[config.mk]
export PLATFORM = ihp-sg13g2
export DESIGN_NAME = ct_rd_arbiter_flat
export DESIGN_NICKNAME = d
export VERILOG_FILES = /design/src/rtl/ct_rd_arbiter_if.sv /design/src/rtl/ct_rd_arbiter.sv /design/src/flat_wrapper.sv
export SDC_FILE = /design/constraint.sdc
export NUM_CORES = 1
export LEC_CHECK = 0
export BUFFER_PORTS_ARGS = -buffer_cell sg13g2_buf_1
export CAP_MARGIN = 20
export CORE_AREA = 20 20 83 86
export CTS_CLUSTER_SIZE = 7
export DETAILED_ROUTE_END_ITERATION = 16
export DIE_AREA = 0 0 103 106
export GPL_TIMING_DRIVEN = 0
export PLACE_DENSITY = 0.74
export RECOVER_POWER = 100
export SLEW_MARGIN = 20
export SYNTH_ARGS = -nofsm -noshare
export SYNTH_HDL_FRONTEND = slang
export SYNTH_SLANG_ARGS = --single-unit
export TNS_END_PERCENT = 10
[constraint.sdc]
create_clock -name clk -period 0.8 [get_ports clk]
set_input_delay 0.12 -clock clk [delete_from_list [all_inputs] [get_ports clk]]
set_output_delay 0.12 -clock clk [all_outputs]
set_load 0.1 [all_outputs]
[src/rtl/ct_rd_arbiter_if.sv]
// -----------------------------------------------------------------------------
// ct_rd_arbiter_if
// Core-side read bus shared by NREQ cracker cores and the ciphertext read
// arbiter.
//   req_i    : per-core read request, held with addr_i until granted
//   addr_i   : per-core address, core k at [k*ADDR_W +: ADDR_W]
//   gnt_o    : one-hot grant, combinational in the request cycle
//   rvalid_o : one-hot read-data-valid, tagged to the issuing core
//   rdata_o  : shared read data, meaningful only where rvalid_o is set
//   busy_o   : high while any read is in flight
// master = core side, slave = arbiter side.
// -----------------------------------------------------------------------------
interface ct_rd_arbiter_if #(
  parameter int NREQ   = 2,
  parameter int ADDR_W = 8,
  parameter int DATA_W = 8
);
  logic [NREQ-1:0]        req_i;
  logic [NREQ*ADDR_W-1:0] addr_i;
  logic [NREQ-1:0]        gnt_o;
  logic [NREQ-1:0]        rvalid_o;
  logic [DATA_W-1:0]      rdata_o;
  logic                   busy_o;

  modport master (
    output req_i, addr_i,
    input  gnt_o, rvalid_o, rdata_o, busy_o
  );

  modport slave (
    input  req_i, addr_i,
    output gnt_o, rvalid_o, rdata_o, busy_o
  );
endinterface

[src/rtl/ct_rd_arbiter.sv]
// -----------------------------------------------------------------------------
// ct_rd_arbiter
// Round-robin read arbiter letting NREQ cracker cores share the single-port
// ciphertext memory. One read is granted per cycle; a tag pipeline of depth
// RD_LAT routes each returning byte back to the core that issued it.
//   clk      : system clock
//   rst      : synchronous active-high reset
//   bus      : core-side request/grant/return bus (slave modport)
//   mem_addr : address to the memory (0 when no read is issued)
//   mem_rden : read strobe to the memory
//   mem_q    : memory read data, valid RD_LAT cycles after mem_rden
// -----------------------------------------------------------------------------
module ct_rd_arbiter #(
  parameter int NREQ   = 2,
  parameter int ADDR_W = 8,
  parameter int DATA_W = 8,
  parameter int RD_LAT = 1
) (
  input  logic                clk,
  input  logic                rst,
  ct_rd_arbiter_if.slave      bus,
  output logic [ADDR_W-1:0]   mem_addr,
  output logic                mem_rden,
  input  logic [DATA_W-1:0]   mem_q
);

  localparam int ID_W = (NREQ > 1) ? $clog2(NREQ) : 1;
  localparam logic [ID_W-1:0] LAST_ID = ID_W'(NREQ - 1);

  typedef struct packed {
    logic            vld;
    logic [ID_W-1:0] id;
  } tag_t;

  logic [ID_W-1:0]         ptr_q, ptr_d;
  tag_t [RD_LAT-1:0]       tag_q, tag_d;
  logic [NREQ-1:0]         rvalid_q, rvalid_d;
  logic [DATA_W-1:0]       rdata_hold_q, rdata_hold_d;

  logic                    win_vld;
  logic [ID_W-1:0]         win_id;
  logic [ID_W-1:0]         scan_idx;
  logic [NREQ-1:0]         gnt;
  logic                    busy;

  // Round-robin scan starting at ptr_q. The wrap is an explicit compare so a
  // non-power-of-2 NREQ never visits an index past the last core.
  always_comb begin
    // NOTE: every variable gets a default before any conditional assignment,
    // otherwise the tool infers a latch to hold the old value.
    win_vld  = 1'b0;
    win_id   = '0;
    scan_idx = ptr_q;
    for (int i = 0; i < NREQ; i++) begin
      if (!win_vld && bus.req_i[scan_idx]) begin
        win_vld = 1'b1;
        win_id  = scan_idx;
      end
      scan_idx = (scan_idx == LAST_ID) ? '0 : scan_idx + ID_W'(1);
    end
    // Nothing may reach the memory while reset is held.
    if (rst) begin
      win_vld = 1'b0;
      win_id  = '0;
    end
  end

  always_comb begin
    gnt      = '0;
    mem_rden = win_vld;
    mem_addr = '0;
    ptr_d    = ptr_q;
    if (win_vld) begin
      gnt      = NREQ'(1) << win_id;
      mem_addr = bus.addr_i[win_id*ADDR_W +: ADDR_W];
      ptr_d    = (win_id == LAST_ID) ? '0 : win_id + ID_W'(1);
    end
  end

  // Tag pipeline: a grant enters stage 0; stage RD_LAT-1 lines up with the
  // cycle in which mem_q carries that read's data.
  always_comb begin
    tag_d[0].vld = win_vld;
    tag_d[0].id  = win_id;
    for (int i = 1; i < RD_LAT; i++) begin
      tag_d[i] = tag_q[i-1];
    end
  end

  // rvalid is registered from the tag about to occupy the last stage, so the
  // pulse sits in exactly the cycle mem_q is valid.
  always_comb begin
    rvalid_d = '0;
    if (tag_d[RD_LAT-1].vld) begin
      rvalid_d = NREQ'(1) << tag_d[RD_LAT-1].id;
    end
  end

  // Data passes straight through from mem_q in the valid cycle and is kept
  // afterwards so rdata_o never shows stale bus noise between reads.
  always_comb begin
    rdata_hold_d = rdata_hold_q;
    if (|rvalid_q) begin
      rdata_hold_d = mem_q;
    end
  end

  always_comb begin
    busy = 1'b0;
    for (int i = 0; i < RD_LAT; i++) begin
      busy = busy | tag_q[i].vld;
    end
  end

  always_ff @(posedge clk) begin
    // NOTE: sequential state uses non-blocking assignments so every flop
    // samples the pre-edge value regardless of statement order.
    if (rst) begin
      ptr_q        <= '0;
      tag_q        <= '0;
      rvalid_q     <= '0;
      rdata_hold_q <= '0;
    end else begin
      ptr_q        <= ptr_d;
      tag_q        <= tag_d;
      rvalid_q     <= rvalid_d;
      rdata_hold_q <= rdata_hold_d;
    end
  end

  assign bus.gnt_o    = gnt;
  assign bus.rvalid_o = rvalid_q;
  assign bus.rdata_o  = (|rvalid_q) ? mem_q : rdata_hold_q;
  assign bus.busy_o   = busy;

endmodule

[src/flat_wrapper.sv]
// flat-port wrapper written by rule: the top's interface ports become plain ports
module ct_rd_arbiter_flat 
#(
  parameter int NREQ   = 2,
  parameter int ADDR_W = 8,
  parameter int DATA_W = 8,
  parameter int RD_LAT = 1
)
  (clk, rst, mem_addr, mem_rden, mem_q, bus_req_i, bus_addr_i, bus_gnt_o, bus_rvalid_o, bus_rdata_o, bus_busy_o);
  ct_rd_arbiter_if #(.NREQ(NREQ), .ADDR_W(ADDR_W), .DATA_W(DATA_W)) bus_i ();
  input  logic clk;
  input  logic rst;
  output logic [ADDR_W-1:0] mem_addr;
  output logic mem_rden;
  input  logic [DATA_W-1:0] mem_q;
  input wire logic [$bits(bus_i.req_i)-1:0] bus_req_i;
  input wire logic [$bits(bus_i.addr_i)-1:0] bus_addr_i;
  output wire logic [$bits(bus_i.gnt_o)-1:0] bus_gnt_o;
  output wire logic [$bits(bus_i.rvalid_o)-1:0] bus_rvalid_o;
  output wire logic [$bits(bus_i.rdata_o)-1:0] bus_rdata_o;
  output wire logic [$bits(bus_i.busy_o)-1:0] bus_busy_o;
  assign bus_i.req_i = bus_req_i;
  assign bus_i.addr_i = bus_addr_i;
  assign bus_gnt_o = bus_i.gnt_o;
  assign bus_rvalid_o = bus_i.rvalid_o;
  assign bus_rdata_o = bus_i.rdata_o;
  assign bus_busy_o = bus_i.busy_o;
  ct_rd_arbiter #(.NREQ(NREQ), .ADDR_W(ADDR_W), .DATA_W(DATA_W), .RD_LAT(RD_LAT)) u_core (.clk(clk), .rst(rst), .bus(bus_i), .mem_addr(mem_addr), .mem_rden(mem_rden), .mem_q(mem_q));
endmodule
== After elaboration in Yosys (flattened, before gate mapping) ==
Index checks and enable logic that the tools add are counted.
Word-level totals
  register bits: 12
  bits in latches: 0
  RAM bits: 0
  memory bits (read-only): 0
  memories kept: 0
Cells by class
  add/sub/neg operators: 2
  multipliers: 0
  divide/modulo/power cells: 0
  order comparisons: 2
  eq/ne operators: 0
  shift operators: 2
  multiplexer cells: 15
  bitwise logic cells: 0
  reduce and logical (&&, ||, !) cells: 3
Operator list (number)
  8-bit two-way mux: 2
  16-bit by 5-bit variable part select with 8-bit output: 1
  1-bit two-way mux: 12
  1-bit by 2-bit less-than comparator with 1-bit output, second input constant: 2
  1-bit adder, second input constant: 2
  2-bit two-way mux: 1
  2-bit OR reduction: 1
  1-bit by 1-bit << shifter with 2-bit output, first input constant: 1
  1-bit logical AND: 1
  1-bit logical NOT: 1

== Longest topological paths before layout ==
Gate-level depths: netlist of run 1.
  depth in word-level cells: 9
  gate-level depth with buffers: 4
  gate-level depth less buffers: 3

== Worst setup path after synthesis of run 1 ==
No wires, ideal clock.
  kind: register to register
  start: reg u_core.rvalid_q[1] (netlist: u_core.bus.rvalid_o[1])
  end: reg u_core.rdata_hold_q[0]
  data arrival time: 1146 ps
  setup slack: -465 ps
  stages on the path, launching flop included: 4
  cell sequence: dfrbpq_1 > nor2_2 > mux2_2 > and2_1
On the way
  word-level cells in the longest chain between the ends: 2
RTL lines
  start: declaration: RTL line ct_rd_arbiter.sv:37  | logic [NREQ-1:0] rvalid_q, rvalid_d;
  start signal: assignment: RTL line ct_rd_arbiter.sv:126  | rvalid_q <= rvalid_d;
  2-bit OR reduction
  8-bit two-way mux
  named net bus_rdata_o[0]: RTL line flat_wrapper.sv:20  | output wire logic [$bits(bus_i.rdata_o)-1:0] bus_rdata_o;
  end signal: assignment: RTL line ct_rd_arbiter.sv:127  | rdata_hold_q <= rdata_hold_d;
  end: declaration: RTL line ct_rd_arbiter.sv:38  | logic [DATA_W-1:0] rdata_hold_q, rdata_hold_d;
The timed path passes the listed nets, and every way through them passes these cells.
A chain may end at the register's enable or synchronous reset.

== Worst setup path after layout of run 1 ==
  start: reg u_core.ptr_q
  end: out mem_addr[4]
On the way
  word-level cells in the longest chain between the ends: 9
  elaborated cells on any way between the ends: 16
  classes of those cells: add/sub (1); shift (1); mux (12); reduce/logical (2)
RTL lines
  start: declaration: RTL line ct_rd_arbiter.sv:35  | logic [ID_W-1:0] ptr_q, ptr_d;
  start signal: assignment: RTL line ct_rd_arbiter.sv:124  | ptr_q <= ptr_d;
  1-bit adder / 1-bit two-way mux (equally long branches): RTL line ct_rd_arbiter.sv:59, ct_rd_arbiter.sv:55
  1-bit two-way mux, on equally long branches: RTL line ct_rd_arbiter.sv:59, ct_rd_arbiter.sv:55
  1-bit two-way mux (not written as such): RTL line ct_rd_arbiter.sv:55  | if (!win_vld && bus.req_i[scan_idx]) begin
  1-bit two-way mux (not written as such) / 1-bit logical NOT (equally long branches): RTL line ct_rd_arbiter.sv:55
  1-bit logical AND: RTL line ct_rd_arbiter.sv:55
  1-bit two-way mux: RTL line ct_rd_arbiter.sv:55
  1-bit two-way mux: RTL line ct_rd_arbiter.sv:62  | if (rst) begin
  16-bit by 5-bit variable part select with 8-bit output: RTL line ct_rd_arbiter.sv:75  | mem_addr = bus.addr_i[win_id*ADDR_W +: ADDR_W];
  8-bit two-way mux *: RTL line ct_rd_arbiter.sv:73  | if (win_vld) begin
  end: declaration: RTL line flat_wrapper.sv:13  | output logic [ADDR_W-1:0] mem_addr;
Every way passes the cells marked *; elsewhere a longest branch is shown, timed or not. The select of a mux whose other input is x is not followed.

==> summary.txt, run 1 <==
Status
  – Status: finished, violations left
  – Failing checks: negative setup slack

Clocking
  – CTS Buf Count: 3
  – CTS tree: built
  – Root Driver: buf_2
  – Latest clock arrival within the worst-skew pair: 0.17 ns
  – Clock Tree Buf Depth: 2
  – # clock sinks: 12
  – Reg clk slew, reported paths: 0.07 ns
  – CTS H-tree depth: 1

Global route
  – First-pass GRT wire length: 5.59 mm
  – Global route overflow: 0
  – Initial antenna violation count: 0
  – Total track usage: 4.93%
  – Vias in the first global route: 793
  – Pin count of the biggest net entering global routing: 9

Logic synthesis
  – Post-synthesis cell count: 72
  – Commonest cells in the netlist: dfrbpq_1 (12), o21ai_1 (10), nand2_1 (9)
  – Post-synthesis cell type count: 15
  – Most common cell in the netlist: dfrbpq_1
  – Synth Warn #: 1
  – Top cell type by total area after synthesis: dfrbpq_1
  – XOR/XNOR Fraction of Synth Area: 0%
  – Post-synthesis register bit count: 12
  – Post-synthesis sequential area ratio: 48.7%
  – Simple-gate share of the synthesized area: 23.5%
  – Largest family of logic cells by synthesized area: simple AND/OR/NAND/NOR gates
  – Synthesized area: 1210 um^2
  – Post-synthesis compound-gate area fraction: 9.02%
  – Area fraction of the dominant cell type after synthesis: 48.7%
  – Top post-synthesis cells by area: dfrbpq_1 (49%), mux2_2 (13%), o21ai_1 (7.5%)
  – Dominant synthesized flop cell: dfrbpq_1
  – Syn Area/Cell: 16.8 um^2
  – Post-synthesis mux area share: 13.2%

Place
  – Area after DPL: 1680 um^2
  – Port bufs: 49
  – DP Worst Slack: -0.460 ns
  – Placed cells: 137
  – DP HPWL: 2.80 mm
  – GP Congestion: 0.625

Power
  – Static leakage: 118 nW
  – Switch Pwr: 0.557 mW
  – Flop pwr share: 49.0%
  – Total power: 1.76 mW
  – Peak VDD IR: 3730 uV
  – Sw frac: 31.6%
  – Power density over cell area: 814 nW/um^2
  – Combinational Power Share: 38.9%
  – Clock power frac: 12.1%
  – P_int: 1.20 mW

Timing
  – Slew @ Worst Pin: 0.222 ns
  – Endpoints failing hold: 0
  – Final setup vio count: 18
  – F_max: 945 MHz
  – Unrepaired setup endpoints after global routing: yes
  – Max-fanout violation count: 0
  – Final Cycle Share: 132%
  – Max transition margin: 91.2%
  – Setup ws final: -0.258 ns
  – Skew final: 0.00249 ns
  – Post-layout minimum cycle time: 1.06 ns
  – Max Slew Vio Count: 0

Critical path
  – Highest cell delay on the worst timing path: 0.21 ns
  – Reg2Reg Setup Slack: 0.06 ns
  – Crit path kind: register to primary output
  – Worst EP required: 0.68 ns
  – Critical path peak fanout: 7
  – Cell Chain, Critical Path: nand2_2 -> buf_8 -> buf_16 -> nand4_1 -> o21ai_1 -> buf_8
  – Crit path DAT: 0.94 ns
  – Crit path max-delay family: buffers and inverters
  – Type of origin of the critical path: register
  – Worst path most repeated cell: buf_8
  – Crit path capture type: primary output
  – Slowest cell on the critical path: dfrbpq_2
  – Critical path buffer and inverter count: 3

Floorplan
  – Initial Utilization: 32.0%
  – Die area: 10900 um^2
  – Die height: 106 um
  – Die X-Extent: 103 um
  – # Taps: 0
  – Ports: 50
  – # rows: 16
  – Core area: 3770 um^2

Final layout
  – Share of post-route cells with drive strength above 1: 31.5%
  – Finished Cell Area: 2160 um^2
  – Area Growth Syn to Fin: 79.1%
  – Final Util: 57.3%
  – Finished Layout Cells: 149
  – # diodes: 0
  – Fin nets: 178

Detailed routing
  – Routed Antenna Nets: 0
  – Routed wire length: 3.67 mm
  – Initial DRC count: 65
  – Via count: 770
  – DRC viols: 0
  – Vias per inst: 5.17
  – WL per Instance: 24.6 um
  – Pre-antenna DRT Iters: 4

Job
  – Max cap viols: 0

Worst hold path
  – Worst hold path class: input port to register
## sequential cells by signal, summed over array words and instances, names as in the netlist
register,count
u_core.bus.busy_o,1
u_core.bus.rvalid_o,2
u_core.ptr_q,1
u_core.rdata_hold_q,8
## final timing paths
path / startpoint / to / cells past startpoint
worst max-delay path: u_core.ptr_q / mem_addr[4] / 6
worst min-delay path: rst / u_core.bus.busy_o / 2
worst max register to register: u_core.bus.rvalid_o[0] / u_core.rdata_hold_q[0] / 4
worst min register to register: u_core.ptr_q / u_core.ptr_q / 2
## power groups by stage
stage               combinational [mW]  clock, mW  sequential [mW]
floorplan                        0.380          0            0.902
global placement                 0.499          0            0.873
detailed placement               0.511          0            0.875
CTS                              0.671      0.219            0.861
global route                     0.715      0.246            0.860
finish                           0.685      0.213            0.861
## worst reg2reg max path: stages, from the launching register on
cell      delay (ns)
dfrbpq_2        0.20
nor2_2          0.07
buf_8           0.09
mux2_2          0.19
and2_1          0.09
## metrics by stage
stage	hold slack, ns	setup TNS (ns)
global placement	0.331	-4.74
finish	0.157	-3.69
global route	0.147	-4.85
detailed placement	0.334	-6.29
CTS	0.142	-3.68
floorplan	0.173	-7.73
## cells in the final DEF, fill, tap and decap left out
master     n
and3_1     2
tiehi     12
buf_2     11
nand4_1    8
nand2_2    1
buf_8     20
nor2_2     1
a21oi_1    2
nor2_1     3
buf_16     1
buf_4      1
inv_2      1
o21ai_1   10
and2_1     8
nand2_1    8
dfrbpq_2   3
buf_1     38
mux2_2     8
dfrbpq_1   9
inv_1      2
## cell families after synthesis
logic type,count (synthesis)
simple gates,31
compound gates,12
flops,12
mux,8
buf+inv,8
other cells,1
## per-layer routing
metal | global-route usage, % | routed length [um] | part of all wire, %
Metal4 | 0.276 | 199 | 5.4
Metal2 | 12.0 | 1590 | 43
Metal3 | 8.03 | 1880 | 51
Metal5 | 0 | 0 | 0
## what timing repair did
item                                    4_1_cts  5_1_grt
gates resized for setup                      67        2
hold buffers                                  0        0
endpoints found under the setup margin       30       18
setup buffers                                 6        2
pin swaps                                     8        1
gates cloned                                  0        0
## layout make-up
type	count	area, um^2
Tie cell	12	87.1
Timing Repair Buffer	62	816
Fill cell	222	1610
Clock buffer	4	34.5
Multi-Input combinational cell	51	555
Buffer	5	56.2
Sequential cell	12	593
Inverter	3	18.1
No activity file was read; power rests on OpenSTA's default activity.
==> run 2, diff against run 1 <==
--- a/config.mk
+++ b/config.mk
@@ -5,6 +5,7 @@
 export SDC_FILE = /design/constraint.sdc
 export NUM_CORES = 1
 export LEC_CHECK = 0
+export ABC_AREA = 1
 export BUFFER_PORTS_ARGS = -buffer_cell sg13g2_buf_1
 export CAP_MARGIN = 20
 export CORE_AREA = 20 20 83 86
@@ -12,7 +13,7 @@
 export DETAILED_ROUTE_END_ITERATION = 16
 export DIE_AREA = 0 0 103 106
 export GPL_TIMING_DRIVEN = 0
-export PLACE_DENSITY = 0.74
+export PLACE_DENSITY = 0.79
 export RECOVER_POWER = 100
 export SLEW_MARGIN = 20
 export SYNTH_ARGS = -nofsm -noshare
==> run 2 against run 1 <==
The run still ends with negative setup slack unresolved. Largest cell class unchanged. Sequential power grew 2%. Via count increased by 11%. Synthesized cell count grew 57%. Final area rose by 13%. Highest routed layer unchanged. First-iteration DRC count fell by 29%. Clock skew is 0.0016 ns lower. Utilization is 7.2 points higher.
==> summary.txt, run 2 <==
Timing
  – Max-fanout violation count: 0 (unchanged)
  – Slew @ Worst Pin: 0.218 ns (-0.00408 ns)
  – Final Cycle Share: 129% (-2.8 points)
  – Final setup vio count: 19 (+1)
  – Setup ws final: -0.236 ns (+0.0228 ns)
  – Setup TNS: -3.56 ns (+0.124 ns)
  – Endpoints failing hold: 0 (unchanged)
  – Unrepaired setup endpoints after global routing: yes
  – Post-layout minimum cycle time: 1.04 ns (-0.0228 ns)
  – Max Slew Vio Count: 0 (unchanged)
  – Max transition margin: 91.3% (+0.16 points)
  – F_max: 966 MHz (+2.2%)
  – Skew final: 0.000850 ns (-0.00164 ns)

Clocking
  – Reg clk slew, reported paths: 0.07 ns (about the same)
  – CTS H-tree depth: 1 (unchanged)
  – Latest clock arrival within the worst-skew pair: 0.16 ns (about the same)
  – Clock Tree Buf Depth: 2 (unchanged)
  – Root Driver: buf_2
  – # clock sinks: 12 (unchanged)
  – CTS tree: built
  – CTS Buf Count: 3 (unchanged)

Power
  – Peak VDD IR: 4520 uV (+21%)
  – P_int: 1.27 mW (+5.3%)
  – Static leakage: 106 nW (-11%)
  – Flop pwr share: 45.2% (-3.8 points)
  – Power density over cell area: 798 nW/um^2 (-2.1%)
  – Total power: 1.94 mW (+10%)
  – Combinational Power Share: 44.1% (+5.2 points)
  – Clock power frac: 10.6% (-1.5 points)
  – Switch Pwr: 0.674 mW (+21%)
  – Sw frac: 34.7% (+3.1 points)

Detailed routing
  – Routed wire length: 3.90 mm (+6.4%)
  – Routed Antenna Nets: 0 (unchanged)
  – WL Metal4: 27 um (-86%)
  – Initial DRC count: 46 (-29%)
  – Metal3 wire length: 1.78 mm (-5.5%)
  – Via count: 854 (+11%)
  – Pre-antenna DRT Iters: 4 (unchanged)
  – DRC viols: 0 (unchanged)
  – WL per Instance: 20.1 um (-18%)
  – Wl on Metal2: 2.10 mm (+32%)
  – Vias per inst: 4.40 (-15%)

Final layout
  – Area Growth Syn to Fin: 74.4%
  – Share of post-route cells with drive strength above 1: 38.7% (+7.1 points)
  – Multi-input gate area: 715 um^2 (+29%)
  – Fillers: 202 (-9.0%)
  – Top reg by flops: u_core.rdata_hold_q
  – Max FFs per register: 8 (unchanged)
  – Register area: 593 um^2 (unchanged)
  – Fin nets: 223 (+25%)
  – # diodes: 0 (unchanged)
  – Commonest cells after routing, fill and taps aside: buf_1 (41), nor2_2 (25), buf_8 (21)
  – Most common cell after layout, fill and taps aside: buf_1

Logic synthesis
  – Post-synthesis sequential area ratio: 42.1% (-6.6 points)
  – Most common cell in the netlist: nor2_1
  – Post-synthesis cell type count: 18 (+3)
  – Synthesized area: 1400 um^2 (+16%)
  – Top post-synthesis cells by area: dfrbpq_1 (42%), nor2_1 (12%), nand2_1 (8.8%)
  – Top cell type by total area after synthesis: dfrbpq_1
  – Syn Area/Cell: 12.3 um^2 (-26%)
  – Area fraction of the dominant cell type after synthesis: 42.1% (-6.6 points)
  – Synth Warn #: 1 (unchanged)
  – Dominant synthesized flop cell: dfrbpq_1
  – Post-synthesis cell count: 113 (+57%)
  – Commonest cells in the netlist: nor2_1 (24), inv_1 (21), nand2_1 (17)
  – Post-synthesis register bit count: 12 (unchanged)

Place
  – GP Congestion: 0.621 (-0.75%)
  – DP HPWL: 3.06 mm (+9.3%)
  – Port bufs: 49 (unchanged)

Critical path
  – Worst EP required: 0.68 ns (about the same)
  – Crit path capture type: primary output
  – Type of origin of the critical path: register
  – Highest cell delay on the worst timing path: 0.21 ns (about the same)
  – Critical path peak fanout: 8 (+1)
  – Cell Chain, Critical Path: inv_2 -> nand2_2 -> nand3_1 -> buf_4 -> nor2b_2 -> nor2_2 -> buf_8
  – Crit path kind: register to primary output
  – Crit path DAT: 0.92 ns (-0.02 ns)
  – Slowest cell on the critical path: dfrbpq_2

Global route
  – Initial antenna violation count: 0 (unchanged)
  – Vias in the first global route: 952 (+20%)
  – Pin count of the biggest net entering global routing: 9 (unchanged)
  – Total track usage: 5.29% (+0.36 points)
  – Global route overflow: 0 (unchanged)
  – First-pass GRT wire length: 6.28 mm (+12%)

Floorplan
  – # Taps: 0 (unchanged)
  – Core area: 3770 um^2 (unchanged)
  – Initial Utilization: 37.0% (+5.0 points)
  – # rows: 16 (unchanged)
  – Ports: 50 (unchanged)
  – Die height: 106 um (unchanged)
  – Die area: 10900 um^2 (unchanged)
  – Die X-Extent: 103 um (unchanged)

Status
  – Failing checks: negative setup slack
  – Status: finished, violations left

Job
  – Max cap viols: 0 (unchanged)

Worst hold path
  – Worst hold path class: input port to register
==> run 2: cell types whose count changed in the layout (fill, tap and decap cells not counted), sizes merged, moves of 2 or more <==
cell   previous run  this run
nor2              4        33
inv               3        23
nand2             9        19
o21ai            10         0
mux2              8         0
nand4             8         0
nor2b             0         8
nor3              0         8
and2              8         2
and3              2         0
buf              71        73
==> run 2: cell families after synthesis <==
kind of cell           count (synthesis)  share of synthesized area [%]
AOI/OAI and AO/OA                      3                           2.34
buffers and inverters                 26                           12.7
DFF                                   12                           42.1
other                                  1                          0.520
and+or+nand+nor                       71                           42.3
==> run 2: what timing repair did <==
item,CTS,global route
hold buffers,0,0
cloned,0,0
resized for setup,79,4
pin swaps,8,3
setup endpoints to repair,30,20
setup buffers,15,0
==> run 2: metal layers <==
metal | part of all wire [%] | vias up | global-route usage (%)
Metal4 | 0.69 | 0 | 0
Metal2 | 54 | 362 | 14.2
Metal1 | - | 486 | -
Metal5 | 0 | - | 0
Metal3 | 46 | 6 | 7.90
==> run 2: critical path, delay by kind of cell, from the launching register on <==
family | cells | cell delay (ns)
simple gates | 4 | 0.26
buf+inv | 3 | 0.28
flops | 1 | 0.21
==> run 2: area by class of cell <==
class / instances / area share [%]
inverter: 23 / 5.52
multi-input combinational: 74 / 29.4
sequential: 12 / 24.4
timing repair buffer: 67 / 34.5
buffer: 2 / 1.27
clock buffer: 4 / 1.42
tie: 12 / 3.58
==> run 2: power groups by stage <==
stage | registers [mW] | logic [mW] | clock network (mW)
after global routing | 0.878 | 0.901 | 0.231
after CTS | 0.877 | 0.863 | 0.213
after detailed placement | 0.891 | 0.639 | 0
after floorplan | 0.920 | 0.489 | 0
final | 0.878 | 0.857 | 0.206
after global placement | 0.889 | 0.621 | 0
==> run 2: stage by stage <==
| stage | cell area (um^2) | setup WS, ns | hold slack (ns) | utilization, % | cells |
|---|---|---|---|---|---|
| final | 2430 | -0.236 | 0.183 | 64.5 | 194 |
| after global routing | 2430 | -0.316 | 0.188 | 64.5 | 194 |
| after CTS | 2470 | -0.238 | 0.180 | 65.5 | 196 |
| after detailed placement | 1930 | -0.430 | 0.312 | 51.1 | 178 |
| after global placement | 1890 | -0.243 | 0.294 | 50.1 | 173 |
| after floorplan | 1540 | -0.243 | 0.240 | - | 124 |
==> run 2: final timing paths <==
kind         cells after the start              startpoint  slack, ns                     end
max reg2reg                     11            u_core.ptr_q      -0.18            u_core.ptr_q
min reg2reg                      2  u_core.rdata_hold_q[3]       0.33  u_core.rdata_hold_q[3]
min                              3            bus_req_i[0]       0.18       u_core.bus.busy_o
max                              7            u_core.ptr_q      -0.24             mem_addr[0]
==> run 3, diff against run 2 <==
--- a/config.mk
+++ b/config.mk
@@ -13,7 +13,7 @@
 export DETAILED_ROUTE_END_ITERATION = 16
 export DIE_AREA = 0 0 103 106
 export GPL_TIMING_DRIVEN = 0
-export PLACE_DENSITY = 0.79
+export PLACE_DENSITY = 0.69
 export RECOVER_POWER = 100
 export SLEW_MARGIN = 20
 export SYNTH_ARGS = -nofsm -noshare
==> run 3 against run 2 <==
The flow still finishes with violations (negative setup slack). Clock-buffer cell count did not move. Critical path depth rose by 1. Wire length fell by 5.5%. Register-to-register slack improved by 0.28 ns. Clock skew rose by 0.0049 ns. Die area did not move. Sequential cell count did not move. Worst setup slack got worse by 0.0089 ns. Non-clock buffer count fell by 7. Maximum frequency fell by 0.85%. Largest power group unchanged.
==> summary.txt, run 3 (synthesized netlist as in run 2, its figures left out) <==
Status
  – Status: finished, violations left
  – Failing checks: negative setup slack

Clocking
  – CTS tree: built
  – Reg clk slew, reported paths: 0.07 ns (about the same)
  – Clock Tree Buf Depth: 2 (unchanged)
  – Latest clock arrival within the worst-skew pair: 0.17 ns (about the same)
  – Root Driver: buf_2
  – # clock sinks: 12 (unchanged)
  – CTS Buf Count: 3 (unchanged)
  – CTS H-tree depth: 1 (unchanged)

Critical path
  – Crit path DAT: 0.92 ns (about the same)
  – Crit path capture type: primary output
  – Worst Setup EP: mem_addr[4]
  – R2R depth: 4 (-7)
  – Crit Reg-Reg Endpoint: u_core.rdata_hold_q[7]
  – FF-to-FF Start: u_core.bus.rvalid_o[1]
  – Crit path kind: register to primary output
  – Reg2Reg Setup Slack: 0.10 ns (+0.28 ns)
  – Critical path peak fanout: 8 (unchanged)
  – Worst Setup SP: u_core.ptr_q
  – Type of origin of the critical path: register
  – Worst EP required: 0.68 ns (about the same)

Final layout
  – Max FFs per register: 8 (unchanged)
  – # diodes: 0 (unchanged)
  – Top reg by flops: u_core.rdata_hold_q
  – Area Growth Syn to Fin: 73.5%
  – Share of post-route cells with drive strength above 1: 39.6% (+0.91 points)
  – Commonest cells after routing, fill and taps aside: buf_1 (35), nor2_2 (25), buf_8 (21)
  – Fin nets: 216 (-3.1%)
  – Finished Layout Cells: 187 (-3.6%)
  – Most common cell after layout, fill and taps aside: buf_1

Global route
  – First-pass GRT wire length: 5.83 mm (-7.1%)
  – Total track usage: 4.86% (-0.42 points)
  – Vias in the first global route: 893 (-6.2%)
  – Pin count of the biggest net entering global routing: 9 (unchanged)
  – Initial antenna violation count: 0 (unchanged)
  – Global route overflow: 0 (unchanged)

Power
  – Sw frac: 34.5% (-0.24 points)
  – Peak VDD IR: 7260 uV (+61%)
  – P_int: 1.27 mW (about the same)
  – Switch Pwr: 0.667 mW (-1.0%)
  – Combinational Power Share: 44.0% (about the same)
  – Power density over cell area: 799 nW/um^2 (+0.20%)
  – Clock power frac: 10.6% (about the same)
  – Flop pwr share: 45.4% (+0.2 points)
  – Static leakage: 107 nW (+1.6%)

Timing
  – Max Slew Vio Count: 0 (unchanged)
  – Final Cycle Share: 131% (+1.1 points)
  – Skew final: 0.00573 ns (+0.00488 ns)
  – Final setup vio count: 18 (-1)
  – Max transition margin: 91.3% (unchanged)
  – Final hold slack: 0.170 ns (-0.0130 ns)
  – Slew @ Worst Pin: 0.218 ns (+0.000000954 ns)
  – Post-layout minimum cycle time: 1.04 ns (+0.00888 ns)
  – Unrepaired setup endpoints after global routing: yes
  – F_max: 957 MHz (-0.85%)
  – Setup ws final: -0.245 ns (-0.00888 ns)
  – Endpoints failing hold: 0 (unchanged)
  – Max-fanout violation count: 0 (unchanged)

Place
  – GP Congestion: 0.587 (-5.4%)
  – Port bufs: 49 (unchanged)
  – DP HPWL: 2.97 mm (-3.1%)
  – Placed cells: 178 (unchanged)

Floorplan
  – Core area: 3770 um^2 (unchanged)
  – # Taps: 0 (unchanged)
  – # rows: 16 (unchanged)
  – Initial Utilization: 37.0% (unchanged)
  – Die area: 10900 um^2 (unchanged)
  – Die X-Extent: 103 um (unchanged)
  – Ports: 50 (unchanged)
  – Die height: 106 um (unchanged)

Detailed routing
  – Routed Antenna Nets: 0 (unchanged)
  – Pre-antenna DRT Iters: 4 (unchanged)
  – Routed wire length: 3.69 mm (-5.5%)
  – DRC viols: 0 (unchanged)
  – Initial DRC count: 20 (-57%)
  – WL per Instance: 19.7 um (-1.9%)
  – Vias per inst: 4.36 (-0.87%)
  – Via count: 816 (-4.4%)

Worst hold path
  – Worst hold path class: input port to register
  – Hold path cells: 3 (unchanged)

Job
  – Max cap viols: 0 (unchanged)
## run 3: final cells by class
class / count / area, um^2
buffer: 3 / 45.4
clock buffer: 4 / 34.5
fill: 195 / 1350
inverter: 23 / 142
multi-input combinational: 74 / 711
sequential: 12 / 593
tie: 12 / 87.1
timing repair buffer: 59 / 807
## run 3: how the worst min path moves through the flow
| stage | start | to | slack (ns) |
|---|---|---|---|
| after floorplan | bus_req_i[1] | u_core.bus.busy_o | 0.24 |
| after global placement | u_core.ptr_q | u_core.ptr_q | 0.29 |
| after detailed placement | u_core.ptr_q | u_core.ptr_q | 0.30 |
| after CTS | bus_req_i[0] | u_core.bus.busy_o | 0.16 |
| after global routing | mem_q[3] | u_core.rdata_hold_q[3] | 0.19 |
| final | bus_req_i[0] | u_core.bus.busy_o | 0.17 |
## run 3: critical path, cell delays in order (launching register included)
cell	delay (ns)
dfrbpq_2	0.20
inv_2	0.03
nand2_2	0.06
nand3_1	0.05
buf_4	0.11
buf_16	0.08
nor2b_2	0.03
nor2_2	0.08
buf_8	0.12
## run 3: routing by layer
metal	up-vias	wire length, um	global-route usage, %	part of all wire (%)
Metal2	337	2060	13.2	56
Metal5	-	0	0	0
Metal1	475	-	-	-
Metal4	0	19	0	0.51
Metal3	4	1610	7.14	44
## run 3: power groups by stage
stage	Clock [mW]	Combinational, mW	Sequential [mW]
after detailed placement	0	0.636	0.892
final	0.205	0.851	0.878
after CTS	0.214	0.849	0.877
after global routing	0.231	0.891	0.879
after floorplan	0	0.489	0.920
after global placement	0	0.620	0.889
## run 3: repair_timing
| action | 4_1_cts | 5_1_grt |
|---|---|---|
| resized for setup | 80 | 2 |
| hold endpoints to repair | 0 | 0 |
| setup buffers | 3 | 2 |
| pin swaps | 8 | 2 |
| hold buffers | 0 | 0 |
| endpoints found under the setup margin | 30 | 18 |
## run 3: per-stage QoR
step	cell area, um^2	TNS [ns]	setup slack (ns)	power (mW)	utilization, %
after global routing	2420	-4.52	-0.332	2.00	64.1
after CTS	2400	-3.49	-0.254	1.94	63.7
after floorplan	1540	-2.84	-0.243	1.41	-
after detailed placement	1930	-6.87	-0.450	1.53	51.1
final	2420	-3.20	-0.245	1.93	64.1
after global placement	1890	-4.04	-0.241	1.51	50.1
